==> src/rtl/flag_branch_unit.sv <==
// Architectural N/Z/V flag register, branch condition resolver and
// taken-branch counter sitting behind the saturating add/sub stage.
module flag_branch_unit #(
    parameter bit BYPASS = 1'b1,
    parameter int CNT_W  = 16
) (
    input  logic             clk,
    input  logic             rst_n,
    input  logic             alu_N,
    input  logic             alu_Z,
    input  logic             alu_V,
    input  logic [2:0]       flag_wen,
    input  logic             stall,
    input  logic             flush,
    input  logic             br_valid,
    input  logic [2:0]       br_cond,
    input  logic             cnt_clr,
    output logic             N,
    output logic             Z,
    output logic             V,
    output logic             br_done,
    output logic             br_taken,
    output logic             br_stall,
    output logic [CNT_W-1:0] taken_cnt
);

    localparam logic [0:0] IDLE = 1'b0;
    localparam logic [0:0] WAIT = 1'b1;

    localparam logic [CNT_W-1:0] CNT_ONE = {{(CNT_W-1){1'b0}}, 1'b1};

    logic [0:0]       state_q, state_d;
    logic [2:0]       cond_q, cond_d;
    logic [2:0]       flags_q, flags_d;
    logic             done_q, done_d;
    logic             taken_q, taken_d;
    logic [CNT_W-1:0] cnt_q, cnt_d;
    logic [2:0]       we;
    logic             collide;
    logic             stall_c;

    // f is {N,Z,V}
    function automatic logic cond_met(input logic [2:0] c, input logic [2:0] f);
        logic r;
        r = 1'b0;
        unique case (c)
            3'b000: r = ~f[1];
            3'b001: r = f[1];
            3'b010: r = ~f[1] & ~f[2];
            3'b011: r = f[2];
            3'b100: r = f[1] | (~f[1] & ~f[2]);
            3'b101: r = f[2] | f[1];
            3'b110: r = f[0];
            3'b111: r = 1'b1;
            default: r = 1'b0;
        endcase
        return r;
    endfunction

    always_comb begin
        we      = flag_wen & {3{~stall & ~flush}};
        flags_d = (we & {alu_N, alu_Z, alu_V}) | (~we & flags_q);
        collide = (BYPASS == 1'b0) && (we != 3'b000);

        state_d = state_q;
        cond_d  = cond_q;
        done_d  = 1'b0;
        taken_d = 1'b0;
        stall_c = 1'b0;

        if (flush) begin
            state_d = IDLE;
        end else begin
            case (state_q)
                IDLE: begin
                    if (br_valid) begin
                        if (collide) begin
                            stall_c = 1'b1;
                            cond_d  = br_cond;
                            state_d = WAIT;
                        end else begin
                            done_d  = 1'b1;
                            taken_d = cond_met(br_cond, flags_d);
                        end
                    end
                end
                WAIT: begin
                    stall_c = 1'b1;
                    done_d  = 1'b1;
                    taken_d = cond_met(cond_q, flags_d);
                    state_d = IDLE;
                end
                default: state_d = IDLE;
            endcase
        end

        cnt_d = cnt_q;
        if (cnt_clr) begin
            cnt_d = '0;
        end else if (done_d && taken_d && (cnt_q != {CNT_W{1'b1}})) begin
            cnt_d = cnt_q + CNT_ONE;
        end
    end

    always_ff @(posedge clk or negedge rst_n) begin
        if (!rst_n) begin
            state_q <= IDLE;
            cond_q  <= 3'b000;
            flags_q <= 3'b000;
            done_q  <= 1'b0;
            taken_q <= 1'b0;
            cnt_q   <= '0;
        end else begin
            state_q <= state_d;
            cond_q  <= cond_d;
            flags_q <= flags_d;
            done_q  <= done_d;
            taken_q <= taken_d;
            cnt_q   <= cnt_d;
        end
    end

    assign N         = flags_q[2];
    assign Z         = flags_q[1];
    assign V         = flags_q[0];
    assign br_done   = done_q;
    assign br_taken  = taken_q;
    assign br_stall  = stall_c & rst_n;
    assign taken_cnt = cnt_q;

endmodule

==> config.mk <==
export PLATFORM = asap7
export DESIGN_NAME = flag_branch_unit
export DESIGN_NICKNAME = d
export VERILOG_FILES = /design/src/rtl/flag_branch_unit.sv
export SDC_FILE = /design/constraint.sdc
export NUM_CORES = 1
export LEC_CHECK = 0
export BUFFER_PORTS_ARGS = -buffer_cell BUFx2_ASAP7_75t_R
export CAP_MARGIN = 15
export CORE_MARGIN = 1
export CORE_UTILIZATION = 30
export CORNER = TC
export DETAILED_ROUTE_END_ITERATION = 16
export PLACE_DENSITY = 0.51
export SETUP_SLACK_MARGIN = 50.0
export SLEW_MARGIN = 20
export SYNTH_ARGS = -nofsm -noshare
export SYNTH_HDL_FRONTEND = slang
export SYNTH_SLANG_ARGS = --single-unit
export TNS_END_PERCENT = 10
==> constraint.sdc <==
# times in ps, capacitances in fF
create_clock -name clk -period 408 [get_ports clk]
set_input_delay 61.2 -clock clk [delete_from_list [all_inputs] [get_ports clk]]
set_output_delay 61.2 -clock clk [all_outputs]
set_load 5 [all_outputs]
## Word level (Yosys, flattened, before mapping)

Index checks and enable logic that the tools add are counted.

| word-level totals | value |
|---|---|
| flip-flop bits (word level) | 21 |
| latch bits | 0 |
| bits in writable memories | 0 |
| bits in read-only memories | 0 |
| input bits | 15 |
| output and inout port bits | 22 |
| memories | 0 |

| operators by class | value |
|---|---|
| add/subtract/negate cells | 1 |
| multipliers | 0 |
| divide/modulo/power cells | 0 |
| order comparisons | 0 |
| eq/ne operators | 8 |
| shift operators | 0 |
| multiplexer cells | 7 |
| bitwise gates (word level) | 13 |
| reductions and logical operators | 4 |

Operators by type and width:

| cell | count |
|---|---|
| $mux 16 | 2 |
| $add 16x1->16 const B | 1 |
| $ne 16x16->1 const B | 1 |
| $eq 3x3->1 const B | 4 |
| $and 3x3->3 | 3 |
| $pmux 1 s8 | 1 |
| $eq 3x2->1 const B | 2 |
| $mux 1 | 4 |
| $not 1->1 | 4 |
| $eq 3x1->1 const B | 1 |
| $logic_not 3->1 | 1 |
| $not 3->3 | 1 |
| $or 3x3->3 | 1 |
| $and 1x1->1 | 2 |
| $logic_and 1x1->1 | 2 |
| $or 1x1->1 | 2 |
| $reduce_bool 2->1 | 1 |

## Logic depth before layout (Yosys ltp)

Gate-level depths: netlist of run 1.

| logic depth | value |
|---|---|
| depth in word-level cells | 16 |
| depth in mapped cells | 10 |
| gate-level depth less buffers | 8 |

## Least setup slack after synthesis of run 1

OpenSTA, ideal clock, no wires.

| path | value |
|---|---|
| path type | register -> register |
| start | reg cnt_q[0], in the netlist taken_cnt[0] |
| end | reg cnt_q[8], in the netlist taken_cnt[8] |
| library setup time | 24.9 ps |
| arrival | 312.5 ps |
| data required time | 383.1 ps |
| path slack | 70.6 ps |
| cell stages (with the launch flop) | 8 |
| path buffers | 0 |
| clock period less this slack | 337.4 ps |
| cells stage by stage | DFFASRHQNx1 > OR4x2 > OR4x2 > OR3x2 > OR3x2 > AND4x2 > AO21x1 > AOI21x1 |

| on the way | value |
|---|---|
| word-level cells in the longest chain between the ends | 3 |
| elaborated cells between the ends (all ways) | 6 |

RTL lines:

| element | line | RTL |
|---|---|---|
| start: declaration | 37 | `logic [CNT_W-1:0] cnt_q, cnt_d;` |
| start signal: assignment | 119 | `cnt_q <= cnt_d;` |
| $add 16x1->16 / $ne 16x16->1 (equally long branches) | 101, 100 |  |
| $mux 16 / $logic_and 1x1->1 (equally long branches) | 100 | `end else if (done_d && taken_d && (cnt_q != {CNT_W{1'b1}})) begin` |
| $mux 16 / $reduce_bool 2->1 (equally long branches) | n/a |  |

Parallel ways exist; a longest one is shown, timed or not. The select of a mux whose other input is x is not followed.
A chain may end at the register's enable or synchronous reset.

## Final worst setup path of run 1

| path | value |
|---|---|
| start | reg cnt_q[2], in the netlist taken_cnt[2] |
| end | reg cnt_q[1], in the netlist taken_cnt[1] |

| on the way | value |
|---|---|
| word-level cells in the longest chain between the ends | 3 |

RTL lines:

| element | line |
|---|---|
| $ne 16x16->1 | 100 |
| $logic_and 1x1->1 | 100 |
| $reduce_bool 2->1 (no source line) | n/a |

Every way passes these cells.

==> impl_metrics.csv, run 1 <==
group,metric,value,unit
run_status,run_status,"completed",
critical_path,timing.critical_path.max_delay_family,"simple AND/OR/NAND/NOR gates",
final_layout,num-nets-final,221,
synth,ys_ff_latch,21,
clock_tree,clock_tree_from_tritoncts,"done",
clock_tree,cts_buffer_depth,2,
grt,global_route_wire_length_before_repair,686,um
drt,via_count,1564,
floorplan,die_h,10.2,um
timing,fin_crit_sh,0.861,
critical_path,regToRegEndpoint,"taken_cnt[1]",
critical_path,critical_path.startpoint_type,"register",
timing,worst_hold_slack,16.3,ps
timing,fmax,2850,MHz
critical_path,crit_chain,"OR4x2 > OR4x2 > OR3x2 > OR3x2 > AND2x4 > AO21x1 > OA211x2",
critical_path,worst_r2r_startpoint,"taken_cnt[2]",
synth,synth_warnings,1,
floorplan,die_x,10.2,um
critical_path,r2r.worst_path.cells,7,
floorplan,io_pins,37,
timing,final-max-slew-violation-count,0,
place,buffer_ports.inserted,35,
final_layout,areaGrowthSynthToFinish,26.0,%
final_layout,final_layout_size_suffix_gt1_frac,0.307,
critical_path,crit_slowest_cell,"DFFASRHQNx1_ASAP7_75t_R",
grt,grt_remaining_overflow,0,
synth,area_leader_netlist,"DFFASRHQNx1_ASAP7_75t_R",
pwr,design_power_total,0.0976,mW
synth,synthFlopType,"DFFASRHQNx1_ASAP7_75t_R",
clock_tree,cts_sinks,21,
pwr,power_per_cell_area,3890,nW/um^2
timing,slew_headroom,0.698,
flow_run,cap_viol_max_count,0,
timing,finalCriticalPeriod,351,ps
grt,grt_start_max_net_pins,22,
grt,globalRouteTotalUtil,0.0523,
floorplan,rows,29,
timing,grt_setup_unrepaired,"false",
clock_tree,clock_tree.htree_level_count,1,
critical_path,crit_fanout,6,
pwr,max-vdd-ir-drop,1200,uV
critical_path,cp.buffers_inverters,0,
worst_hold_path,hold_path_class,"in2async",
place,placement.cell_area,24.5,um^2
drt,routed_wire_length_per_instance,1.60,um
clock_tree,cts_made_buffers,3,
synth,synth_largest_type_area_fraction,0.399,
clock_tree,clockRootBuffer,"BUFx2_ASAP7_75t_R",
synth,synth_cell_types,33,
synth,synthesis.area_per_instance,0.136,um^2
final_layout,layout.cell_area.non_filler,25.1,um^2
clock_tree,clkLatencyLatePin,48,ps
drt,detailedRoute.firstIterationViolations,45,
place,gp_congestion,0.531,
synth,post_synth_fa_ha_maj_area_fraction,0,
critical_path,worstSetupPathType,"reg2reg",
critical_path,rrSetupSlack,57,ps
drt,post-route-drc-count,0,
timing,final_hold_viol_count,0,
synth,main_combinational_cell_family_by_area_after_synthesis,"simple AND/OR/NAND/NOR gates",
synth,async_flop_share,1.00,
critical_path,endpoint_required_time_on_the_critical_path,452,ps
clock_tree,clk_pin_slew_worst_paths,39,ps
critical_path,cp.arrival,395,ps
synth,synth-seq-area-share,0.399,
timing,timing.clock.skew,5.52,ps
floorplan,coreArea,63.4,um^2
drt,totalWireLength,421,um
critical_path,critPathCaptureType,"register",
synth,post_synth_xor_area_fraction,0,
synth,synthTopCellsByArea,"DFFASRHQNx1_ASAP7_75t_R (40%), INVx1_ASAP7_75t_R (5.9%), AOI211x1_ASAP7_75t_R (4.4%)",
place,dp_hpwl,319,um
timing,max_slew.worst_pin.slew,96.5,ps
synth,synth.cell_area,19.9,um^2
pwr,static-leakage-power,17.3,nW
grt,first_global_vias,1502,
floorplan,initial_core_util,0.314,
synth,syn_inst,147,
timing,final_setup_violation_count,0,
floorplan,die_area,103,um^2
final_layout,antennaDiodeCount,0,
synth,simple_logic_cell_fraction_of_the_synthesized_area,0.333,
drt,route.antenna.remaining_nets,0,
drt,drt_pre_antenna_iters,2,
critical_path,timing.critical_path.slowest_cell_delay,73,ps
synth,synth_compound_gate_area_share,0.171,
drt,drt-vias-per-instance,5.95,
clock_tree,post_cts_resized,0,
timing,setup_total_negative_slack,0,ps
==> worst max-delay path by stage <==
| stage | startpoint | to | slack [ps] | cells past startpoint |
|---|---|---|---|---|
| 4_1_cts | taken_cnt[0] | taken_cnt[8] | 50 | 7 |
| 6_report | taken_cnt[2] | taken_cnt[1] | 57 | 7 |
| 5_1_grt | taken_cnt[2] | taken_cnt[1] | 50 | 7 |
| 3_3_place_gp | flush | taken_cnt[7] | 39 | 9 |
| 3_5_place_dp | flush | taken_cnt[7] | 37 | 9 |
| 2_1_floorplan | taken_cnt[0] | taken_cnt[8] | 71 | 7 |
==> where the power goes <==
part,total (mW),internal [mW],switching [mW]
clock,0.0292,0.0100,0.0192
sequential,0.0402,0.0389,0.00125
combinational,0.0282,0.00924,0.0189
total,0.0976,0.0582,0.0393
==> layout make-up <==
| class | instances | area [um^2] |
|---|---|---|
| inverter | 28 | 1.25 |
| multi-input combinational | 91 | 10.0 |
| tie | 22 | 0.962 |
| timing repair buffer | 39 | 2.90 |
| tap | 58 | 1.69 |
| clock buffer | 4 | 0.292 |
| sequential | 21 | 7.96 |
| fill | 358 | 38.3 |
==> through the flow <==
step	setup slack (ps)	utilization	cells
6_report	56.7	0.396	263
2_1_floorplan	70.6	-	167
5_1_grt	50.0	0.396	263
4_1_cts	50.0	0.392	260
3_3_place_gp	39.3	0.386	255
3_5_place_dp	36.7	0.386	255
==> kinds of logic (layout without fill, tap and decap cells) <==
logic type,count (synthesis),in the layout
AND/OR/NAND/NOR,63,63
buffers and inverters,33,71
flip-flops,21,21
other,2,22
AO/OA/AOI/OAI,28,28
==> repair_timing <==
action / CTS / global route
cloned: 0 / 0
hold buffers: 0 / 0
endpoints found under the hold margin: 0 / 0
setup buffers: 1 / 3
pin swaps: 2 / 4
endpoints found under the setup margin: 1 / 6
==> synth_stat cells, types with 2 or more instances <==
cell	instances
AOI211x1_ASAP7_75t_R	5
OAI21x1_ASAP7_75t_R	4
AND5x1_ASAP7_75t_R	2
DFFASRHQNx1_ASAP7_75t_R	21
NAND3x1_ASAP7_75t_R	3
OA21x2_ASAP7_75t_R	2
OR3x1_ASAP7_75t_R	5
AND3x1_ASAP7_75t_R	8
NOR2x1_ASAP7_75t_R	8
INVx1_ASAP7_75t_R	27
OR5x1_ASAP7_75t_R	5
AO21x1_ASAP7_75t_R	9
BUFx3_ASAP7_75t_R	2
OR2x2_ASAP7_75t_R	2
AND4x2_ASAP7_75t_R	2
OA211x2_ASAP7_75t_R	2
BUFx2_ASAP7_75t_R	2
OR3x2_ASAP7_75t_R	2
AOI21x1_ASAP7_75t_R	4
OR4x2_ASAP7_75t_R	3
AND2x4_ASAP7_75t_R	2
OR4x1_ASAP7_75t_R	7
NAND2x1_ASAP7_75t_R	8
AND4x1_ASAP7_75t_R	3
==> metal layers <==
metal / vias to the layer above / global-route usage / wire length (um) / share of wire
M1: 609 / - / - / -
M2: 852 / 0.127 / 186 / 0.44
M3: 85 / 0.0913 / 181 / 0.43
M4: 18 / 0.0235 / 39 / 0.093
M5: 0 / 0.0152 / 14 / 0.033
M6: 0 / 0 / 0 / 0
M7: - / 0 / 0 / 0
==> cells in the final DEF (no fill, tap or decap) <==
| master | Yosys | final |
|---|---|---|
| AO31x2_ASAP7_75t_R | 1 | 1 |
| OR5x1_ASAP7_75t_R | 5 | 5 |
| AND5x1_ASAP7_75t_R | 2 | 2 |
| AND3x1_ASAP7_75t_R | 8 | 8 |
| AND2x2_ASAP7_75t_R | 1 | 1 |
| NAND3x1_ASAP7_75t_R | 3 | 3 |
| AO21x1_ASAP7_75t_R | 9 | 9 |
| DFFASRHQNx1_ASAP7_75t_R | 21 | 21 |
| OR2x2_ASAP7_75t_R | 2 | 2 |
| OR3x2_ASAP7_75t_R | 2 | 2 |
| TIELOx1_ASAP7_75t_R | 1 | 1 |
| AOI211x1_ASAP7_75t_R | 5 | 5 |
| OA21x2_ASAP7_75t_R | 2 | 2 |
| BUFx3_ASAP7_75t_R | 2 | 4 |
| AND4x2_ASAP7_75t_R | 2 | 2 |
| AO221x1_ASAP7_75t_R | 1 | 1 |
| AND4x1_ASAP7_75t_R | 3 | 3 |
| TIEHIx1_ASAP7_75t_R | 1 | 21 |
| BUFx2_ASAP7_75t_R | 2 | 39 |
| AND2x4_ASAP7_75t_R | 2 | 2 |
| OR4x1_ASAP7_75t_R | 7 | 7 |
| OA211x2_ASAP7_75t_R | 2 | 2 |
| OR3x1_ASAP7_75t_R | 5 | 5 |
| OR4x2_ASAP7_75t_R | 3 | 3 |
| OAI21x1_ASAP7_75t_R | 4 | 4 |
| NOR2x1_ASAP7_75t_R | 8 | 8 |
| INVx1_ASAP7_75t_R | 27 | 27 |
| INVx3_ASAP7_75t_R | 1 | 1 |
| NOR2x2_ASAP7_75t_R | 1 | 1 |
| AOI21x1_ASAP7_75t_R | 4 | 4 |
| AND5x2_ASAP7_75t_R | 1 | 1 |
| NAND2x1_ASAP7_75t_R | 8 | 8 |
==> registers in the layout, summed over array words and instances, names as in the netlist <==
name,flops
br_taken,1
taken_cnt,16
br_done,1
flags_q,3
No activity file was read; power rests on OpenSTA's default activity.
==> run 2, diff against run 1 <==
--- a/config.mk
+++ b/config.mk
@@ -5,13 +5,14 @@
 export SDC_FILE = /design/constraint.sdc
 export NUM_CORES = 1
 export LEC_CHECK = 0
+export ABC_AREA = 1
 export BUFFER_PORTS_ARGS = -buffer_cell BUFx2_ASAP7_75t_R
 export CAP_MARGIN = 15
 export CORE_MARGIN = 1
 export CORE_UTILIZATION = 30
 export CORNER = TC
 export DETAILED_ROUTE_END_ITERATION = 16
-export PLACE_DENSITY = 0.51
+export PLACE_DENSITY = 0.5
 export SETUP_SLACK_MARGIN = 50.0
 export SLEW_MARGIN = 20
 export SYNTH_ARGS = -nofsm -noshare
==> run 2 against run 1 <==
Total power increased by 19%; flip-flop and latch count unchanged; clock skew decreased by 1.2 ps; fmax increased by 3.3%; sequential share of layout area decreased by 5.1 points; synthesized cell count increased by 35%; largest power group unchanged; combinational power increased by 52%; critical endpoint is now taken_cnt[11]; final cell count increased by 22%; critical path depth increased by 4.
==> impl_metrics.csv, run 2 <==
group,metric,value,unit
run_status,run_status,"completed",
clock_tree,cts_made_buffers,3,
critical_path,crit_slowest_cell,"DFFASRHQNx1_ASAP7_75t_R",
clock_tree,cts_sinks,21,
critical_path,r2r.worst_path.cells,11,
timing,final-max-slew-violation-count,0,
synth,simple_logic_cell_fraction_of_the_synthesized_area,0.455,
floorplan,die_x,11.0,um
clock_tree,clockRootBuffer,"BUFx2_ASAP7_75t_R",
synth,synth_compound_gate_area_share,0.109,
grt,grt_remaining_overflow,0,
synth,synthFlopType,"DFFASRHQNx1_ASAP7_75t_R",
synth,synth_cell_types,26,
drt,routed_wire_length_per_instance,1.37,um
synth,syn_inst,198,
critical_path,cp.arrival,372,ps
final_layout,areaGrowthSynthToFinish,23.3,%
synth,synth-seq-area-share,0.329,
synth,synth_warnings,1,
pwr,max-vdd-ir-drop,981,uV
pwr,power_per_cell_area,3870,nW/um^2
critical_path,worstSetupPathType,"reg2reg",
final_layout,final_common_cell,"NAND2x1_ASAP7_75t_R",
pwr,design_power_total,0.116,mW
final_layout,num-nets-final,273,
final_layout,largest_reg_flops,16,
critical_path,worstSetupPathDepth,11,
critical_path,critPathCaptureType,"register",
synth,post_synth_fa_ha_maj_area_fraction,0,
final_layout,antennaDiodeCount,0,
drt,route.antenna.remaining_nets,0,
clock_tree,clk_pin_slew_worst_paths,39,ps
critical_path,crit_chain,"NOR2x2 > NAND2x2 > NOR3x2 > NAND3x2 > NOR2x2 > NAND3x1 > NOR2x1 > OAI21x1 > BUFx3 > NAND2x1 > NAND2x2",
flow_run,cap_viol_max_count,0,
grt,grt_start_max_net_pins,22,
grt,global_route_wire_length_before_repair,743,um
drt,totalWireLength,440,um
final_layout,layout_common_cells,"NAND2x1_ASAP7_75t_R (49), BUFx2_ASAP7_75t_R (39), INVx1_ASAP7_75t_R (36)",
floorplan,initial_core_util,0.315,
drt,drt-vias-per-instance,5.12,
synth,synth.cell_area,24.2,um^2
synth,post_synth_xor_area_fraction,0.00662,
synth,synth_largest_type_area_fraction,0.329,
floorplan,coreArea,77.0,um^2
synth,synth_top_cells_by_count,"NAND2x1_ASAP7_75t_R (49), INVx1_ASAP7_75t_R (36), DFFASRHQNx1_ASAP7_75t_R (21), NOR2x1_ASAP7_75t_R (18), NAND2x2_ASAP7_75t_R (13)",
critical_path,critical_path.startpoint_type,"register",
place,buffer_ports.inserted,35,
synth,synthTopCellsByArea,"DFFASRHQNx1_ASAP7_75t_R (33%), NAND2x1_ASAP7_75t_R (18%), NAND2x2_ASAP7_75t_R (7.8%)",
clock_tree,clkLatencyLatePin,49,ps
critical_path,endpoint_required_time_on_the_critical_path,440,ps
clock_tree,clock_tree.htree_level_count,1,
floorplan,die_area,121,um^2
synth,yosys.cell_count.top_type,"NAND2x1_ASAP7_75t_R",
timing,final_setup_violation_count,0,
pwr,static-leakage-power,20.8,nW
clock_tree,clock_tree_from_tritoncts,"done",
timing,fmax,2940,MHz
synth,main_combinational_cell_family_by_area_after_synthesis,"simple AND/OR/NAND/NOR gates",
critical_path,crit_fanout,7,
drt,post-route-drc-count,0,
synth,area_leader_netlist,"DFFASRHQNx1_ASAP7_75t_R",
floorplan,die_h,11.0,um
grt,globalRouteTotalUtil,0.0479,
synth,async_flop_share,1.00,
final_layout,layout.filler_cells,440,
grt,first_global_vias,1623,
timing,final_hold_viol_count,0,
place,dp_hpwl,356,um
clock_tree,cts_buffer_depth,2,
timing,timing.clock.skew,4.31,ps
timing,grt_setup_unrepaired,"false",
critical_path,cp.buffers_inverters,1,
place,gp_congestion,0.522,
drt,detailedRoute.firstIterationViolations,32,
timing,slew_headroom,0.697,
synth,synthesis.area_per_instance,0.122,um^2
worst_hold_path,hold_path_class,"in2async",
drt,drt_pre_antenna_iters,3,
synth,ys_ff_latch,21,
timing,max_slew.worst_pin.slew,97.1,ps
timing,setup_total_negative_slack,0,ps
floorplan,io_pins,37,
final_layout,final_layout_size_suffix_gt1_frac,0.296,
floorplan,rows,32,
timing,fin_crit_sh,0.833,
drt,via_count,1644,
critical_path,timing.critical_path.max_delay_family,"simple AND/OR/NAND/NOR gates",
timing,finalCriticalPeriod,340,ps
critical_path,timing.critical_path.slowest_cell_delay,79,ps
## run 2: changes by cell type in the layout (fill, tap and decap cells not counted), moves of 4 or more
cell / previous run / this run
INVx2_ASAP7_75t_R: 0 / 5
NAND3x1_ASAP7_75t_R: 3 / 7
NOR2x1_ASAP7_75t_R: 8 / 17
NAND2x2_ASAP7_75t_R: 0 / 13
OR3x1_ASAP7_75t_R: 5 / 0
AOI211x1_ASAP7_75t_R: 5 / 1
INVx1_ASAP7_75t_R: 27 / 36
NAND2x1_ASAP7_75t_R: 8 / 49
AO21x1_ASAP7_75t_R: 9 / 5
OR4x1_ASAP7_75t_R: 7 / 0
OR5x1_ASAP7_75t_R: 5 / 0
## run 2: timing repair
action | 4_1_cts | 5_1_grt
endpoints found under the setup margin | 0 | 15
hold buffers | 0 | 0
resized for setup | 0 | 1
setup buffers | 0 | 2
## run 2: final timing paths
check | to | slack, ps | start
max reg2reg | taken_cnt[11] | 68 | taken_cnt[0]
max | taken_cnt[11] | 68 | taken_cnt[0]
min reg2reg | flags_q[0] | 68 | flags_q[0]
max in group asynchronous | taken_cnt[12] | 364 | rst_n
min in group clk | br_done | 25 | br_valid
min | taken_cnt[1] | 19 | rst_n
## run 2: cells by family after synthesis
kind of cell    count (synthesis)
xor+xnor                        1
flops                          21
compound gates                 24
buf+inv                        46
other cells                     2
simple gates                  104
## run 2: power by group
group / switching, mW / internal [mW] / total (mW)
Clock: 0.0198 / 0.0100 / 0.0298
Combinational: 0.0289 / 0.0140 / 0.0428
Sequential: 0.00222 / 0.0407 / 0.0430
## run 2: layout make-up
class	count	area (um^2)	share of cell area
Sequential cell	21	7.96	0.266
Timing Repair Buffer	40	3.05	0.102
Tie cell	22	0.962	0.0322
Tap cell	64	1.87	0.0624
Clock buffer	4	0.292	0.00976
Multi-Input combinational cell	129	13.9	0.465
Inverter	41	1.87	0.0624
## run 2: through the flow
stage | instance area, um^2 | hold WS [ps] | cells | setup WS, ps | util
floorplan | 25.1 | 40.0 | 218 | 54.3 | -
global placement | 29.4 | 70.4 | 315 | 61.8 | 0.381
detailed placement | 29.4 | 70.2 | 315 | 60.1 | 0.381
CTS | 29.7 | 19.5 | 319 | 55.7 | 0.385
global route | 29.9 | 20.2 | 321 | 51.0 | 0.388
finish | 29.9 | 18.7 | 321 | 68.0 | 0.388
## run 2: metal layers
metal	up-vias	routed length, um	part of all wire	global-route usage
M1	685	-	-	-
M2	880	196	0.45	0.110
M3	53	193	0.44	0.0852
M4	26	23	0.052	0.0162
M5	0	27	0.061	0.0247
M6	0	0	0	0
M7	-	0	0	0
## run 2: worst register-to-register path, stage delays in order, from the launching register on
cell	delay (ps)
DFFASRHQNx1_ASAP7_75t_R	79
NOR2x2_ASAP7_75t_R	23
NAND2x2_ASAP7_75t_R	23
NOR3x2_ASAP7_75t_R	24
NAND3x2_ASAP7_75t_R	29
NOR2x2_ASAP7_75t_R	19
NAND3x1_ASAP7_75t_R	30
NOR2x1_ASAP7_75t_R	18
OAI21x1_ASAP7_75t_R	16
BUFx3_ASAP7_75t_R	31
NAND2x1_ASAP7_75t_R	19
NAND2x2_ASAP7_75t_R	12
==> run 3, diff against run 2 <==
==> constraint.sdc (replaced) <==
# times in ps, capacitances in fF
create_clock -name clk -period 330 [get_ports clk]
set_input_delay 49.5 -clock clk [delete_from_list [all_inputs] [get_ports clk]]
set_output_delay 49.5 -clock clk [all_outputs]
set_load 5 [all_outputs]
==> run 3 against run 2 <==
Final cell count grew 2.2%; clock skew shrank 0.30 ps; final area grew 3.3%; sequential share of layout area shrank 0.86 points; die area is the same; critical path depth is the same; flip-flop and latch count is the same; highest routed layer unchanged; fmax grew 10%; count of clock-buffer cells in the layout is the same.
==> impl_metrics.csv, run 3 (synthesis gave the netlist of run 2 again) <==
group,metric,value,unit
final_layout,areaGrowthSynthToFinish,27.4,%
timing,final_setup_violation_count,0,
clock_tree,clk_pin_slew_worst_paths,38,ps
critical_path,timing.critical_path.max_delay_family,"simple AND/OR/NAND/NOR gates",
critical_path,crit_fanout,12,
pwr,power_report.internal_total,0.0817,mW
pwr,power_per_cell_area,4680,nW/um^2
clock_tree,cts_made_buffers,3,
pwr,p_comb_frac,0.382,
final_layout,antennaDiodeCount,0,
drt,route.antenna.remaining_nets,0,
clock_tree,cts_hold_repair.buffers,0,
drt,route.m4.wl,25,um
clock_tree,clock_tree.htree_level_count,1,
clock_tree,clockRootBuffer,"BUFx2_ASAP7_75t_R",
grt,global_route_wire_length_before_repair,759,um
drt,detailedRoute.firstIterationViolations,4,
critical_path,critical_path.startpoint_type,"register",
timing,slew_headroom,0.693,
drt,via_count,1671,
flow_run,cap_viol_max_count,0,
floorplan,die_h,11.0,um
critical_path,r2r.worst_path.cells,11,
critical_path,crit_slowest_cell,"DFFASRHQNx1_ASAP7_75t_R",
timing,finalCriticalPeriod,309,ps
floorplan,rows,32,
grt,grt_remaining_overflow,0,
place,placed_cells_incl_taps,321,
final_layout,largest_reg_flops,16,
grt,grt_start_max_net_pins,22,
critical_path,timing.critical_path.slowest_cell_delay,76,ps
final_layout,final_layout_size_suffix_gt1_frac,0.322,
grt,globalRouteTotalUtil,0.0477,
timing,final_hold_viol_count,0,
clock_tree,clock_tree_from_tritoncts,"done",
final_layout,post_layout_nonfiller_instances,328,
pwr,switching_part_of_the_total,0.435,
timing,setup_total_negative_slack,0,ps
timing,fmax,3240,MHz
final_layout,layout_common_cells,"NAND2x1_ASAP7_75t_R (49), BUFx2_ASAP7_75t_R (39), INVx1_ASAP7_75t_R (36)",
floorplan,coreArea,77.0,um^2
timing,grt_setup_unrepaired,"true",
drt,routed_length_on_m2,177,um
critical_path,worstSetupPathType,"reg2reg",
timing,fin_crit_sh,0.935,
critical_path,cp.arrival,341,ps
clock_tree,cts_buffer_depth,2,
critical_path,worstSetupPathDepth,11,
drt,drt-vias-per-instance,5.09,
clock_tree,cts_sinks,21,
worst_hold_path,hold_path_class,"in2async",
critical_path,crit_chain,"NOR2x2 > NAND2x2 > NOR3x2 > NAND3x2 > BUFx3 > NOR3x2 > NAND3x1 > AOI21x1 > BUFx6f > NAND2x1 > NAND2x2",
place,buffer_ports.inserted,35,
critical_path,critPathCaptureType,"register",
pwr,share_clk_of_total_power,0.253,
timing,final-max-slew-violation-count,0,
place,gp_congestion,0.514,
final_layout,final_common_cell,"NAND2x1_ASAP7_75t_R",
floorplan,initial_core_util,0.315,
drt,route.m3.wl,206,um
grt,first_global_vias,1721,
final_layout,num-nets-final,280,
timing,max_slew.worst_pin.slew,98.3,ps
run_status,run_status,"completed",
pwr,max-vdd-ir-drop,1320,uV
timing,timing.clock.skew,4.00,ps
final_layout,layout.core_utilization,0.401,
floorplan,die_area,121,um^2
pwr,static-leakage-power,22.4,nW
drt,routed_wire_length_per_instance,1.33,um
place,dp_hpwl,359,um
floorplan,die_x,11.0,um
drt,totalWireLength,436,um
clock_tree,clkLatencyLatePin,48,ps
pwr,power_frac_seq,0.366,
pwr,switchingPower,0.0630,mW
final_layout,layout.filler_cells,447,
critical_path,endpoint_required_time_on_the_critical_path,363,ps
critical_path,cp.buffers_inverters,2,
drt,post-route-drc-count,0,
floorplan,io_pins,37,
drt,drt_pre_antenna_iters,2,
[run 3: power groups by stage]
stage | combinational [mW] | clock [mW] | sequential [mW]
2_1_floorplan | 0.0395 | 0 | 0.0549
4_1_cts | 0.0561 | 0.0374 | 0.0529
6_report | 0.0552 | 0.0365 | 0.0529
5_1_grt | 0.0588 | 0.0398 | 0.0531
3_3_place_gp | 0.0553 | 0 | 0.0547
3_5_place_dp | 0.0553 | 0 | 0.0548
[run 3: area by class of cell]
class / count / area, um^2 / area share
multi-input cells: 129 / 14.2 / 0.458
tie cells: 22 / 0.962 / 0.0312
well taps: 64 / 1.87 / 0.0604
repair buffers: 47 / 3.78 / 0.122
inverters: 41 / 1.87 / 0.0604
clock buffers: 4 / 0.292 / 0.00944
flip-flops and latches: 21 / 7.96 / 0.258
[run 3: per-stage QoR]
step / setup slack [ps] / instance area (um^2) / hold WS (ps) / power, mW
after detailed placement: 11.5 / 30.2 / 68.9 / 0.110
after floorplan: -16.5 / 25.3 / 28.3 / 0.0945
final: 21.4 / 30.9 / 7.73 / 0.145
after global placement: 15.4 / 30.2 / 68.7 / 0.110
after CTS: 18.9 / 30.8 / 8.36 / 0.146
after global routing: 7.84 / 30.9 / 8.39 / 0.152
[run 3: path summary, 6_finish.rpt]
path	from	to	slack [ps]
worst min register to register	flags_q[0]	flags_q[0]	68
worst max-delay path	taken_cnt[1]	taken_cnt[8]	21
worst min-delay path	rst_n	taken_cnt[1]	8
min in group clk	br_valid	br_done	14
worst max register to register	taken_cnt[1]	taken_cnt[8]	21
max in group asynchronous	rst_n	taken_cnt[10]	296
[run 3: worst register-to-register path, delay by kind of cell (launching register included)]
family                 cells  stage delay [ps]
buffers and inverters      2               55
AOI/OAI and AO/OA          1               18
DFF                        1               76
and+or+nand+nor            8              143
[run 3: routing by layer]
layer  vias to the layer above  GRT usage  share of wire
M5                           0     0.0237          0.062
M3                          54     0.0913           0.47
M7                           -          0              0
M6                           0          0              0
M1                         697          -              -
M4                          26     0.0132          0.057
M2                         894      0.106           0.41
[run 3: repair_timing]
action,CTS,global route
cloned,0,0
setup buffers,2,1
endpoints found under the setup margin,15,15
gates resized for setup,1,0
pin swaps,5,2
endpoints found under the hold margin,0,0
